<file path="src/rtl/idli_pkg.sv">
// Shared definitions for the idli instruction fetch path.
//   INSTR_W    : instruction width in bits
//   NIB_W      : SQI nibble width in bits
//   IBUF_DEPTH : default instruction buffer depth
//   instr_t    : one instruction word
//   ibuf_cnt_t : instruction buffer occupancy count (default depth)
package idli_pkg;

  localparam int unsigned INSTR_W    = 16;
  localparam int unsigned NIB_W      = 4;
  localparam int unsigned IBUF_DEPTH = 2;
  localparam int unsigned IBUF_CNT_W = $clog2(IBUF_DEPTH) + 1;

  typedef logic [INSTR_W-1:0]    instr_t;
  typedef logic [IBUF_CNT_W-1:0] ibuf_cnt_t;

endpackage

</file>
<file path="src/rtl/idli_ibuf_fifo_m.sv">
// Generic DEPTH-entry synchronous FIFO used by the instruction buffer.
//   i_core_gck   : clock, rising edge
//   i_core_rst_n : asynchronous active-low reset (clears pointers, count, data)
//   i_push       : write i_push_data; accepted when not full or popping
//   i_pop        : advance head; ignored when empty
//   i_flush      : empty the FIFO, overrides push and pop
//   o_head       : head entry (combinational from storage)
//   o_cnt        : occupied entries
//   o_full       : cnt == DEPTH
//   o_empty      : cnt == 0
module idli_ibuf_fifo_m
  import idli_pkg::*;
#(
  parameter int unsigned DEPTH = 2,
  parameter int unsigned WIDTH = INSTR_W
) (
  input  logic                     i_core_gck,
  input  logic                     i_core_rst_n,
  input  logic                     i_push,
  input  logic [WIDTH-1:0]         i_push_data,
  input  logic                     i_pop,
  input  logic                     i_flush,
  output logic [WIDTH-1:0]         o_head,
  output logic [$clog2(DEPTH):0]   o_cnt,
  output logic                     o_full,
  output logic                     o_empty
);

  localparam int unsigned PTR_W = $clog2(DEPTH);
  localparam int unsigned CNT_W = PTR_W + 1;

  logic [WIDTH-1:0] mem [DEPTH];
  logic [PTR_W-1:0] wr_ptr;
  logic [PTR_W-1:0] rd_ptr;
  logic [CNT_W-1:0] cnt;
  logic             do_push;
  logic             do_pop;

  assign o_full  = (cnt == CNT_W'(DEPTH));
  assign o_empty = (cnt == '0);
  assign o_head  = mem[rd_ptr];
  assign o_cnt   = cnt;

  // A push into a full FIFO is still taken when the head leaves at the same edge.
  assign do_pop  = i_pop && !o_empty;
  assign do_push = i_push && (!o_full || do_pop);

  always_ff @(posedge i_core_gck or negedge i_core_rst_n) begin
    if (!i_core_rst_n) begin
      wr_ptr <= '0;
      rd_ptr <= '0;
      cnt    <= '0;
      for (int unsigned i = 0; i < DEPTH; i++) begin
        mem[i] <= '0;
      end
    end else if (i_flush) begin
      wr_ptr <= '0;
      rd_ptr <= '0;
      cnt    <= '0;
    end else begin
      if (do_push) begin
        mem[wr_ptr] <= i_push_data;
        wr_ptr      <= wr_ptr + 1'b1;
      end
      if (do_pop) begin
        rd_ptr <= rd_ptr + 1'b1;
      end
      case ({do_push, do_pop})
        2'b10:   cnt <= cnt + 1'b1;
        2'b01:   cnt <= cnt - 1'b1;
        default: cnt <= cnt;
      endcase
    end
  end

endmodule

</file>
<file path="src/rtl/idli_ibuf_m.sv">
// Instruction fetch buffer between the SQI read path and the decoder.
// Assembles NIBBLES-nibble instructions (least-significant nibble first) and
// queues them in a DEPTH-entry FIFO presented to decode with valid/accept.
//   i_core_gck     : core clock, rising edge
//   i_core_rst_n   : asynchronous active-low reset
//   i_ibuf_nib     : SQI read nibble
//   i_ibuf_nib_vld : nibble valid this cycle
//   i_ibuf_flush   : drop all buffered and partial instructions
//   o_ibuf_instr   : head-of-FIFO instruction
//   o_ibuf_vld     : head entry valid
//   i_ibuf_acp     : decode accepts head entry
//   o_ibuf_space   : at least one free entry
//   o_ibuf_cnt     : occupied entries
//   o_ibuf_ovf     : sticky overflow (word dropped), cleared by flush
module idli_ibuf_m
  import idli_pkg::*;
#(
  parameter int unsigned DEPTH   = 2,
  parameter int unsigned NIBBLES = 4
) (
  input  logic                       i_core_gck,
  input  logic                       i_core_rst_n,
  input  logic [NIB_W-1:0]           i_ibuf_nib,
  input  logic                       i_ibuf_nib_vld,
  input  logic                       i_ibuf_flush,
  output logic [NIB_W*NIBBLES-1:0]   o_ibuf_instr,
  output logic                       o_ibuf_vld,
  input  logic                       i_ibuf_acp,
  output logic                       o_ibuf_space,
  output logic [$clog2(DEPTH):0]     o_ibuf_cnt,
  output logic                       o_ibuf_ovf
);

  localparam int unsigned W    = NIB_W * NIBBLES;
  localparam int unsigned NC_W = $clog2(NIBBLES);

  logic [NC_W-1:0]    nib_cnt;
  logic [W-NIB_W-1:0] shreg;
  logic [W-1:0]       push_word;
  logic               word_done;
  logic               fifo_full;
  logic               fifo_empty;
  logic               pop;

  assign word_done = i_ibuf_nib_vld && (nib_cnt == NC_W'(NIBBLES - 1));
  assign pop       = !fifo_empty && i_ibuf_acp;

  // The final nibble bypasses the shift register so the word is pushed at
  // the same edge it completes.
  always_comb begin
    push_word = {i_ibuf_nib, shreg};
  end

  always_ff @(posedge i_core_gck or negedge i_core_rst_n) begin
    if (!i_core_rst_n) begin
      nib_cnt    <= '0;
      shreg      <= '0;
      o_ibuf_ovf <= 1'b0;
    end else if (i_ibuf_flush) begin
      nib_cnt    <= '0;
      o_ibuf_ovf <= 1'b0;
    end else begin
      if (i_ibuf_nib_vld) begin
        nib_cnt <= word_done ? '0 : nib_cnt + 1'b1;
        for (int unsigned k = 0; k < NIBBLES - 1; k++) begin
          if (nib_cnt == NC_W'(k)) begin
            shreg[k*NIB_W +: NIB_W] <= i_ibuf_nib;
          end
        end
      end
      if (word_done && fifo_full && !pop) begin
        o_ibuf_ovf <= 1'b1;
      end
    end
  end

  idli_ibuf_fifo_m #(
    .DEPTH (DEPTH),
    .WIDTH (W)
  ) u_fifo (
    .i_core_gck   (i_core_gck),
    .i_core_rst_n (i_core_rst_n),
    .i_push       (word_done),
    .i_push_data  (push_word),
    .i_pop        (i_ibuf_acp),
    .i_flush      (i_ibuf_flush),
    .o_head       (o_ibuf_instr),
    .o_cnt        (o_ibuf_cnt),
    .o_full       (fifo_full),
    .o_empty      (fifo_empty)
  );

  assign o_ibuf_vld   = !fifo_empty;
  assign o_ibuf_space = !fifo_full;

endmodule

</file>
<file path="config.mk">
export PLATFORM = asap7
export DESIGN_NAME = idli_ibuf_m
export DESIGN_NICKNAME = d
export VERILOG_FILES = /design/src/rtl/idli_pkg.sv /design/src/rtl/idli_ibuf_fifo_m.sv /design/src/rtl/idli_ibuf_m.sv
export SDC_FILE = /design/constraint.sdc
export NUM_CORES = 1
export LEC_CHECK = 0
export BUFFER_PORTS_ARGS = -buffer_cell BUFx4_ASAP7_75t_R
export CAP_MARGIN = 20
export CORE_ASPECT_RATIO = 0.9
export CORE_UTILIZATION = 64
export CORNER = TC
export DETAILED_ROUTE_END_ITERATION = 8
export HOLD_SLACK_MARGIN = 3.0
export MAX_ROUTING_LAYER = M5
export PLACE_DENSITY = 0.83
export SYNTH_ARGS = -nofsm -noshare
export SYNTH_HDL_FRONTEND = slang
export SYNTH_SLANG_ARGS = --single-unit
</file>
<file path="constraint.sdc">
# times in ps, capacitances in fF
create_clock -name i_core_gck -period 410 [get_ports i_core_gck]
set_input_delay 82 -clock i_core_gck [delete_from_list [all_inputs] [get_ports i_core_gck]]
set_output_delay 82 -clock i_core_gck [all_outputs]
set_load 2 [all_outputs]
</file>
==> run summary, run 1 <==
======================================================================================================
DR vias                                                                                          2,487
Category of the critical setup timing path                                                  reg -> out
Register area share after synthesis                                                              49.5%
Gate count after technology mapping                                                                258
Clock transition at the register clock pins on the worst setup and hold paths after CTS          42 ps
Switching share of power                                                                         30.3%
Post-CTS Resized                                                                                     0
Worst Setup Slack post-DPL                                                                      109 ps
Critical path depth in cells                                                                         4
Headroom to the max-slew limit                                                                   55.4%
Count of warnings emitted by yosys                                                                   1
Final Total Pwr                                                                               0.316 mW
Final Skew                                                                                     5.89 ps
Ratio of routed vias to standard cells                                                            6.53
List of cells traversed by the critical path                                              BUFx3 -> NAND2x1 -> OA21x2 -> BUFx4
Most frequent cells after synthesis                                                       51 x DFFASRHQNx1_ASAP7_75t_R, 34 x AND4x1_ASAP7_75t_R, 32 x OA21x2_ASAP7_75t_R
Global-route congestion overflow total                                                               0
Clock root buffer master                                                                  BUFx2_ASAP7_75t_R
Routed Wire Length                                                                              613 um
Hold Crit Class                                                                            in -> async
Status                                                                                    complete, no violations
Number of hold buffers added after cts                                                               0
Initial cell density of the core                                                                 65.3%
Most area-consuming cells after synthesis                                                 DFFASRHQNx1_ASAP7_75t_R 49%, AND4x1_ASAP7_75t_R 8.9%, OA21x2_ASAP7_75t_R 8.4%, AOI21x1_ASAP7_75t_R 7.8%, NAND2x1_ASAP7_75t_R 6.9%
Power density relative to cell area                                                       7080 mW/mm^2
Max-slew violation total from the final report                                                       0
Number of buffers inserted by post-CTS setup repair                                                  0
Capturing point of the worst reg2reg path                                                 u_fifo.mem[2]
Overall die width                                                                              10.2 um
Combinational cell fraction of total power                                                       24.9%
Critical Path Max Stage Delay                                                                    68 ps
DRC violation total after the first TritonRoute iteration                                           49
Number of failing hold endpoints at the final stage                                                  0
Number of buffers created by CTS                                                                     5
Vias in the first global route                                                                   2,243
Antenna-violating nets left                                                                          0
Crit Path Max Fanout                                                                                33
Share of cells above drive strength 1                                                            25.4%
Upper clock frequency limit                                                                   2.92 GHz
Area share of the leading cell type in the synthesized netlist                                   49.5%
Max cap viols                                                                                        0
Top_reg_cell synth                                                                        DFFASRHQNx1_ASAP7_75t_R
Average cell area after synthesis                                                          0.152 sq um
Average detailed-routed wire length per instance                                               1.61 um
Count of pins on the block boundary                                                                 30
Setup slack after layout                                                                       68.1 ps
Logic depth of the worst register-to-register path                                                   5
Number of standard cells in the layout, taps in and fillers out                                    381
Total GRT Usage                                                                                  10.9%
Chip Height                                                                                    9.41 um
Minimum clock period after layout                                                               342 ps
Total of buffers placed on input and output ports                                                   29
Antenna diode instance count                                                                         0
Net switching power                                                                          0.0957 mW
Final routed DRC violation total                                                                     0
Placed wire-length estimate                                                                     446 um
Area growth from synthesis to final layout                                                       14.2%
Final Net Count                                                                                    335
Slowest library cell on the worst path                                                    DFFASRHQNx1_ASAP7_75t_R
Share of power burned in the clock network                                                       22.3%
Internal power                                                                                0.221 mW
Unrepaired setup endpoints after global routing                                                  false
Measured slew at the worst slew-check pin                                                       143 ps
Data required time at the worst endpoint                                                        328 ps
Number of placed cells counting well taps                                                          373
Fill cell count                                                                                    320
CTS H-tree lvls                                                                                      2
Total negative setup slack                                                                        0 ps
Buffer and inverter count on the worst path                                                          2
Final critical-path share of the clock period                                                    83.4%
Floorplan row count                                                                                 27
Insertion delay of the later-clocked pin in the worst-skew pair                                  56 ps
Setup-failing EPs final                                                                              0
CTS Buffer Depth                                                                                     2
Drt pass-1 iters                                                                                     3
Synth unique cells                                                                                  26
Leakage power figure                                                                           35.0 nW
Dominant delay contributor by cell family on the critical path                            buffers and inverters
Area of the core region                                                                     59.8 sq um
Syn Std Cell Area                                                                           39.1 sq um
Worst Hold Margin                                                                              34.5 ps
Library cell with the largest summed area after synthesis                                 DFFASRHQNx1_ASAP7_75t_R
Nature of the critical path startpoint                                                        register
Nature of the critical path endpoint                                                      primary output
Post-synthesis sequential element count                                                             51
TritonCTS clock tree                                                                             built
Peak supply drop                                                                               1.99 mV
Most frequent cell after synthesis                                                        DFFASRHQNx1_ASAP7_75t_R
WP data arrival                                                                                 260 ps
Global-route wire length before repair                                                         1030 um
Final weighted congestion in routability-driven placement                                        0.576
Worst reg2reg path startpoint                                                               nib_cnt[0]
Maximum number of pins on one net before global-route repair                                        52
Full die area                                                                               96.4 sq um
Startpoint of the most critical setup path                                                u_fifo.rd_ptr
Setup slack on the worst flop-to-flop path                                                      110 ps
Sequential cell fraction of total power                                                          52.8%
Ys async rst share                                                                                100%
Worst setup path end                                                                      o_ibuf_instr[0]
# clock sinks                                                                                       51
======================================================================================================
## cell type report
type	count	area, sq um	area share, %
Timing Repair Buffer	32	3.34	7.48
Clock buffer	8	0.714	1.60
Inverter	29	1.36	3.04
Tie cell	51	2.23	5.00
Multi-Input combinational cell	156	16.1	36.1
Sequential cell	51	19.3	43.3
Tap cell	54	1.57	3.53
## placed cells by master, fill, tap and decap left out, types with 2 or more instances in the layout
master,instances
AND2x2_ASAP7_75t_R,3
NAND3x2_ASAP7_75t_R,2
AND3x1_ASAP7_75t_R,3
AND4x1_ASAP7_75t_R,34
BUFx4_ASAP7_75t_R,29
INVx1_ASAP7_75t_R,25
INVx2_ASAP7_75t_R,3
OR4x1_ASAP7_75t_R,4
TIEHIx1_ASAP7_75t_R,51
BUFx2_ASAP7_75t_R,7
NOR2x1_ASAP7_75t_R,3
AO21x1_ASAP7_75t_R,9
DFFASRHQNx1_ASAP7_75t_R,51
BUFx6f_ASAP7_75t_R,2
AOI21x1_ASAP7_75t_R,26
OR3x1_ASAP7_75t_R,4
OA21x2_ASAP7_75t_R,32
NAND2x1_ASAP7_75t_R,31
## logic make-up (layout without fill, tap and decap cells)
family,after synthesis,after routing,synth area share (%)
XOR/XNOR,1,1,0.410
buffers and inverters,50,69,9.21
AO/OA/AOI/OAI,69,69,18.9
other,1,51,0.112
AND/OR/NAND/NOR,86,86,21.9
flip-flops,51,51,49.5
## routing by layer
| layer | vias up | global-route usage, % | wire length (um) |
|---|---|---|---|
| M1 | 965 | - | - |
| M2 | 1367 | 19.9 | 230 |
| M3 | 134 | 16.8 | 312 |
| M4 | 21 | 2.09 | 55 |
| M5 | 0 | 2.09 | 15 |
| M6 | 0 | - | 0 |
| M7 | - | - | 0 |
## metrics by stage
stage          util, %  area (sq um)
5_1_grt           74.6          44.7
3_3_place_gp      73.4          43.9
6_report          74.6          44.7
2_1_floorplan        -          41.3
4_1_cts           74.6          44.7
3_5_place_dp      73.4          43.9
## power groups by stage
stage	Sequential [mW]	Clock, mW	Combinational, mW
6_report	0.167	0.0706	0.0788
5_1_grt	0.168	0.0751	0.0827
4_1_cts	0.167	0.0714	0.0792
3_5_place_dp	0.171	0	0.0789
3_3_place_gp	0.171	0	0.0777
2_1_floorplan	0.169	0	0.0574
## registers in the layout, indices dropped and copies added (netlist names)
signal and flops:
u_fifo.mem 32, shreg 12, nib_cnt 2, u_fifo.o_cnt 2
o_ibuf_ovf 1, u_fifo.rd_ptr 1, u_fifo.wr_ptr 1
## how the worst min path moves through the flow
stage / end / slack [ps] / cells past startpoint
after CTS: u_fifo.mem[31] / 42 / 1
final: u_fifo.mem[31] / 34 / 1
after global placement: u_fifo.mem[9] / 58 / 1
after detailed placement: u_fifo.mem[9] / 58 / 1
after global routing: u_fifo.mem[29] / 39 / 1
after floorplan: u_fifo.mem[0] / 56 / 1
No activity file was read; power rests on OpenSTA's default activity.
==> run 2: changes to the inputs <==
--- a/config.mk
+++ b/config.mk
@@ -8,12 +8,12 @@
 export BUFFER_PORTS_ARGS = -buffer_cell BUFx4_ASAP7_75t_R
 export CAP_MARGIN = 20
 export CORE_ASPECT_RATIO = 0.9
-export CORE_UTILIZATION = 64
+export CORE_UTILIZATION = 53
 export CORNER = TC
 export DETAILED_ROUTE_END_ITERATION = 8
 export HOLD_SLACK_MARGIN = 3.0
 export MAX_ROUTING_LAYER = M5
-export PLACE_DENSITY = 0.83
+export PLACE_DENSITY = 0.73
 export SYNTH_ARGS = -nofsm -noshare
 export SYNTH_HDL_FRONTEND = slang
 export SYNTH_SLANG_ARGS = --single-unit
==> constraint.sdc (replaced) <==
# times in ps, capacitances in fF
create_clock -name i_core_gck -period 310 [get_ports i_core_gck]
set_input_delay 62 -clock i_core_gck [delete_from_list [all_inputs] [get_ports i_core_gck]]
set_output_delay 62 -clock i_core_gck [all_outputs]
set_load 2 [all_outputs]
==> run 2 against run 1 <==
Effect of this change: first-iteration DRC count rose by 94%; wire length up 4.9%; via count increased by 3.0%; critical path type unchanged.
==> run summary, run 2 (synthesis results as in run 1) <==
======================================================================================================
Status                                                                                    complete, no violations
Startpoint of the most critical setup path                                                u_fifo.rd_ptr
Ratio of routed vias to standard cells                                                            6.65
DRC violation total after the first TritonRoute iteration                                           95
Most frequent cells in the layout                                                         51 x DFFASRHQNx1_ASAP7_75t_R, 51 x TIEHIx1_ASAP7_75t_R, 34 x AND4x1_ASAP7_75t_R, 32 x OA21x2_ASAP7_75t_R, 31 x NAND2x1_ASAP7_75t_R
Setup-failing EPs final                                                                              0
Share of cells above drive strength 1                                                            25.4%
WP data arrival                                                                                 238 ps
Minimum clock period after layout                                                               300 ps
Dominant delay contributor by cell family on the critical path                              flip-flops
Number of buffers created by CTS                                                                     5
Overall die width                                                                              11.1 um
Utilization after layout                                                                         63.3%
Floorplan row count                                                                                 29
Total negative setup slack                                                                        0 ps
Full die area                                                                                112 sq um
Final Skew                                                                                     4.89 ps
Upper clock frequency limit                                                                   3.33 GHz
Final critical-path share of the clock period                                                    96.8%
Number of placed cells counting well taps                                                          378
Clock root buffer master                                                                  BUFx2_ASAP7_75t_R
Count of pins on the block boundary                                                                 30
Peak supply drop                                                                               3.20 mV
CTS H-tree lvls                                                                                      2
Total GRT Usage                                                                                  9.47%
Crit Path Max Fanout                                                                                34
CTS Buffer Depth                                                                                     2
Leakage power figure                                                                           35.1 nW
Critical Path Max Stage Delay                                                                    68 ps
Category of the critical setup timing path                                                  reg -> out
Post-CTS Resized                                                                                     0
Global-route wire length before repair                                                         1070 um
Final weighted congestion in routability-driven placement                                        0.544
Headroom to the max-slew limit                                                                   59.8%
Measured slew at the worst slew-check pin                                                       129 ps
Final Net Count                                                                                    336
Slowest library cell on the worst path                                                    DFFASRHQNx1_ASAP7_75t_R
Placed wire-length estimate                                                                     454 um
Insertion delay of the later-clocked pin in the worst-skew pair                                  56 ps
Total of buffers placed on input and output ports                                                   29
# clock sinks                                                                                       51
Max-slew violation total from the final report                                                       0
Max cap viols                                                                                        0
Final Total Pwr                                                                               0.406 mW
Unrepaired setup endpoints after global routing                                                  false
Average detailed-routed wire length per instance                                               1.67 um
Power density relative to cell area                                                       9070 mW/mm^2
Hold Crit Class                                                                            in -> async
Global-route congestion overflow total                                                               0
DR vias                                                                                          2,562
Chip Height                                                                                    10.1 um
Number of flip-flops in the largest register                                                        32
Worst Hold Margin                                                                              14.8 ps
Data required time at the worst endpoint                                                        248 ps
Worst reg2reg path startpoint                                                             u_fifo.o_cnt[0]
Area of the core region                                                                     70.6 sq um
Clock transition at the register clock pins on the worst setup and hold paths after CTS          44 ps
Nature of the critical path endpoint                                                      primary output
Largest registers                                                                         u_fifo.mem (32), shreg (12)
Number of standard cells in the layout, taps in and fillers out                                    385
Buffer and inverter count on the worst path                                                          2
Number of hold buffers added after cts                                                               0
Final routed DRC violation total                                                                     0
Number of failing hold endpoints at the final stage                                                  0
Register name with the most flops                                                           u_fifo.mem
Number of buffers inserted by post-CTS setup repair                                                  0
TritonCTS clock tree                                                                             built
Drt pass-1 iters                                                                                     4
Antenna-violating nets left                                                                          0
Area growth from synthesis to final layout                                                       14.4%
Routed Wire Length                                                                              643 um
Nature of the critical path startpoint                                                        register
Maximum number of pins on one net before global-route repair                                        52
Vias in the first global route                                                                   2,208
List of cells traversed by the critical path                                              BUFx10 -> NAND2x1 -> OA21x2 -> BUFx4
Initial cell density of the core                                                                 55.4%
Antenna diode instance count                                                                         0
======================================================================================================
[run 2: changes by cell type in the layout (fill, tap and decap cells not counted)]
| cell | before | now |
|---|---|---|
| BUFx2_ASAP7_75t_R | 7 | 6 |
| BUFx6f_ASAP7_75t_R | 2 | 1 |
| INVx3_ASAP7_75t_R | 0 | 1 |
| BUFx3_ASAP7_75t_R | 1 | 2 |
[run 2: cell type report]
| class | count | area [sq um] |
|---|---|---|
| Clock buffer | 6 | 0.437 |
| Clock inverter | 1 | 0.0729 |
| Fill cell | 378 | 25.9 |
| Inverter | 29 | 1.36 |
| Multi-Input combinational cell | 156 | 16.1 |
| Sequential cell | 51 | 19.3 |
| Tap cell | 58 | 1.69 |
| Tie cell | 51 | 2.23 |
| Timing Repair Buffer | 33 | 3.48 |
[run 2: final timing paths]
| kind | to | slack [ps] | depth (start not counted) |
|---|---|---|---|
| worst min register to register | u_fifo.mem[9] | 56 | 1 |
| worst max register to register | u_fifo.mem[29] | 26 | 5 |
| worst min-delay path | shreg[8] | 15 | 1 |
| worst max-delay path | o_ibuf_instr[0] | 10 | 4 |
| max in group asynchronous | u_fifo.mem[21] | 255 | 1 |
| min in group i_core_gck | shreg[3] | 32 | 2 |
[run 2: stage by stage]
stage / setup slack (ps) / instance area, sq um
after floorplan: 76.4 / 41.3
after global placement: 37.5 / 44.1
after detailed placement: 34.8 / 44.1
after CTS: 11.9 / 44.7
after global routing: 2.18 / 44.7
final: 9.92 / 44.7
[run 2: routing by layer]
layer	routed length (um)	global-route usage, %
M2	262	17.9
M3	297	13.6
M4	66	2.37
M5	17	1.73
M6	0	-
M7	0	-
[run 2: report_power, final]
group	leakage, nW	total [mW]	switching [mW]	internal, mW
Combinational	25.2	0.104	0.0436	0.0603
Sequential	9.43	0.221	0.0263	0.195
Clock	0.486	0.0801	0.0589	0.0212
==> run 3: changes to the inputs <==
--- a/config.mk
+++ b/config.mk
@@ -8,12 +8,12 @@
 export BUFFER_PORTS_ARGS = -buffer_cell BUFx4_ASAP7_75t_R
 export CAP_MARGIN = 20
 export CORE_ASPECT_RATIO = 0.9
-export CORE_UTILIZATION = 53
+export CORE_UTILIZATION = 64
 export CORNER = TC
 export DETAILED_ROUTE_END_ITERATION = 8
 export HOLD_SLACK_MARGIN = 3.0
 export MAX_ROUTING_LAYER = M5
-export PLACE_DENSITY = 0.73
+export PLACE_DENSITY = 0.83
 export SYNTH_ARGS = -nofsm -noshare
 export SYNTH_HDL_FRONTEND = slang
 export SYNTH_SLANG_ARGS = --single-unit
==> constraint.sdc (replaced) <==
# times in ps, capacitances in fF
create_clock -name i_core_gck -period 360 [get_ports i_core_gck]
set_input_delay 72 -clock i_core_gck [delete_from_list [all_inputs] [get_ports i_core_gck]]
set_output_delay 72 -clock i_core_gck [all_outputs]
set_load 2 [all_outputs]
==> run 3 against run 2 <==
Effect of this change: final cell count decreased by 0.78%; setup slack gained 26 ps; largest cell class unchanged; first-iteration DRC count down 38%; global-route usage up 1.8 points; sequential cell count stayed put; sequential power decreased by 14%; core utilization grew 11 points.
==> run summary, run 3 (synthesis results as in run 1) <==
======================================================================================================
Leakage power figure                                                                           34.8 nW
Total negative setup slack                                                                        0 ps
Worst reg2reg path startpoint                                                               nib_cnt[0]
Startpoint of the most critical setup path                                                u_fifo.rd_ptr
Status                                                                                    complete, no violations
Max-slew violation total from the final report                                                       0
Clock transition at the register clock pins on the worst setup and hold paths after CTS          45 ps
Final Skew                                                                                     6.11 ps
Setup-failing EPs final                                                                              0
Count of pins on the block boundary                                                                 30
Number of buffers inserted by post-CTS setup repair                                                  0
Unrepaired setup endpoints after global routing                                                  false
Ratio of routed vias to standard cells                                                            6.50
Total of buffers placed on input and output ports                                                   29
CTS H-tree lvls                                                                                      2
Headroom to the max-slew limit                                                                   54.7%
Full die area                                                                               96.4 sq um
Initial cell density of the core                                                                 65.3%
Nature of the critical path endpoint                                                      primary output
Area after DPL                                                                              43.9 sq um
TritonCTS clock tree                                                                             built
Max cap viols                                                                                        0
Hold Crit Class                                                                            in -> async
Antenna diode instance count                                                                         0
Measured slew at the worst slew-check pin                                                       145 ps
Final routed DRC violation total                                                                     0
Area growth from synthesis to final layout                                                       14.2%
Final Total Pwr                                                                               0.361 mW
DRC violation total after the first TritonRoute iteration                                           59
Vias in the first global route                                                                   2,294
Number of standard cells in the layout, taps in and fillers out                                    382
Post-CTS Resized                                                                                     0
Crit Path Max Fanout                                                                                34
CTS Buffer Depth                                                                                     2
Number of failing hold endpoints at the final stage                                                  0
Average detailed-routed wire length per instance                                               1.65 um
Final weighted congestion in routability-driven placement                                        0.547
Area of the core region                                                                     59.8 sq um
Final critical-path share of the clock period                                                    90.0%
Minimum clock period after layout                                                               324 ps
Antenna-violating nets left                                                                          0
Number of placed cells counting well taps                                                          374
Number of buffers created by CTS                                                                     5
Largest registers                                                                         u_fifo.mem (32), shreg (12)
Chip Height                                                                                    9.41 um
Global-route wire length before repair                                                         1060 um
Data required time at the worst endpoint                                                        288 ps
# clock sinks                                                                                       51
Upper clock frequency limit                                                                   3.08 GHz
DR vias                                                                                          2,483
Category of the critical setup timing path                                                  reg -> out
Total GRT Usage                                                                                  11.3%
Placed wire-length estimate                                                                     452 um
Number of hold buffers added after cts                                                               0
Floorplan row count                                                                                 27
WP data arrival                                                                                 252 ps
Final Net Count                                                                                    336
Most frequent cells in the layout                                                         51 x DFFASRHQNx1_ASAP7_75t_R, 51 x TIEHIx1_ASAP7_75t_R, 34 x AND4x1_ASAP7_75t_R, 32 x OA21x2_ASAP7_75t_R, 31 x NAND2x1_ASAP7_75t_R
Insertion delay of the later-clocked pin in the worst-skew pair                                  57 ps
Nature of the critical path startpoint                                                        register
Global-route congestion overflow total                                                               0
Drt pass-1 iters                                                                                     2
Setup slack on the worst flop-to-flop path                                                       54 ps
Capturing point of the worst reg2reg path                                                 u_fifo.mem[16]
Power density relative to cell area                                                       8080 mW/mm^2
Clock root buffer master                                                                  BUFx2_ASAP7_75t_R
Final cell area excluding filler cells                                                      44.6 sq um
Register name with the most flops                                                           u_fifo.mem
Utilization after layout                                                                         74.6%
Overall die width                                                                              10.2 um
Routed Wire Length                                                                              632 um
Peak supply drop                                                                               2.83 mV
Number of flip-flops in the largest register                                                        32
Maximum number of pins on one net before global-route repair                                        52
Logic depth of the worst register-to-register path                                                   4
Share of cells above drive strength 1                                                            25.6%
======================================================================================================
-- run 3: cell count changes in the layout (fill, tap and decap cells not counted), sizes merged --
cell and change:
BUF +1
-- run 3: per-layer routing --
metal / vias up / track usage (%) / routed length (um)
M7: - / - / 0
M6: 0 / - / 0
M5: 0 / 1.82 / 13
M4: 21 / 2.53 / 64
M3: 146 / 17.7 / 320
M2: 1348 / 20.4 / 234
M1: 968 / - / -
-- run 3: stage by stage --
step,worst slack (ps),hold WS (ps)
after floorplan,126,50.8
after global placement,67.9,58.0
after detailed placement,60.3,58.6
after CTS,33.0,29.9
after global routing,22.6,26.4
final,35.8,27.9
-- run 3: layout make-up --
class	count	area (sq um)
clock inverter	1	0.102
tap	54	1.57
clock buffer	7	0.612
inverter	29	1.36
sequential	51	19.3
timing repair buffer	33	3.31
tie	51	2.23
fill	334	15.2
multi-input combinational	156	16.1
-- run 3: worst max path at each step --
stage | endpoint | slack (ps) | cells after the start
finish | o_ibuf_instr[14] | 36 | 4
global route | o_ibuf_instr[14] | 23 | 4
CTS | o_ibuf_instr[14] | 33 | 4
detailed placement | u_fifo.mem[29] | 60 | 4
global placement | u_fifo.mem[29] | 68 | 4
floorplan | o_ibuf_instr[10] | 126 | 4
-- run 3: report_power, final --
part | internal (mW) | leakage [nW] | switching (mW) | total [mW]
clock | 0.0281 | 0.776 | 0.0522 | 0.0803
sequential | 0.168 | 9.43 | 0.0225 | 0.191
combinational | 0.0518 | 24.6 | 0.0380 | 0.0898
-- run 3: worst max-delay path, stage by stage (launching register included) --
cell                     delay (ps)
DFFASRHQNx1_ASAP7_75t_R          63
BUFx3_ASAP7_75t_R                53
NAND2x1_ASAP7_75t_R              29
OA21x2_ASAP7_75t_R               25
BUFx4_ASAP7_75t_R                25
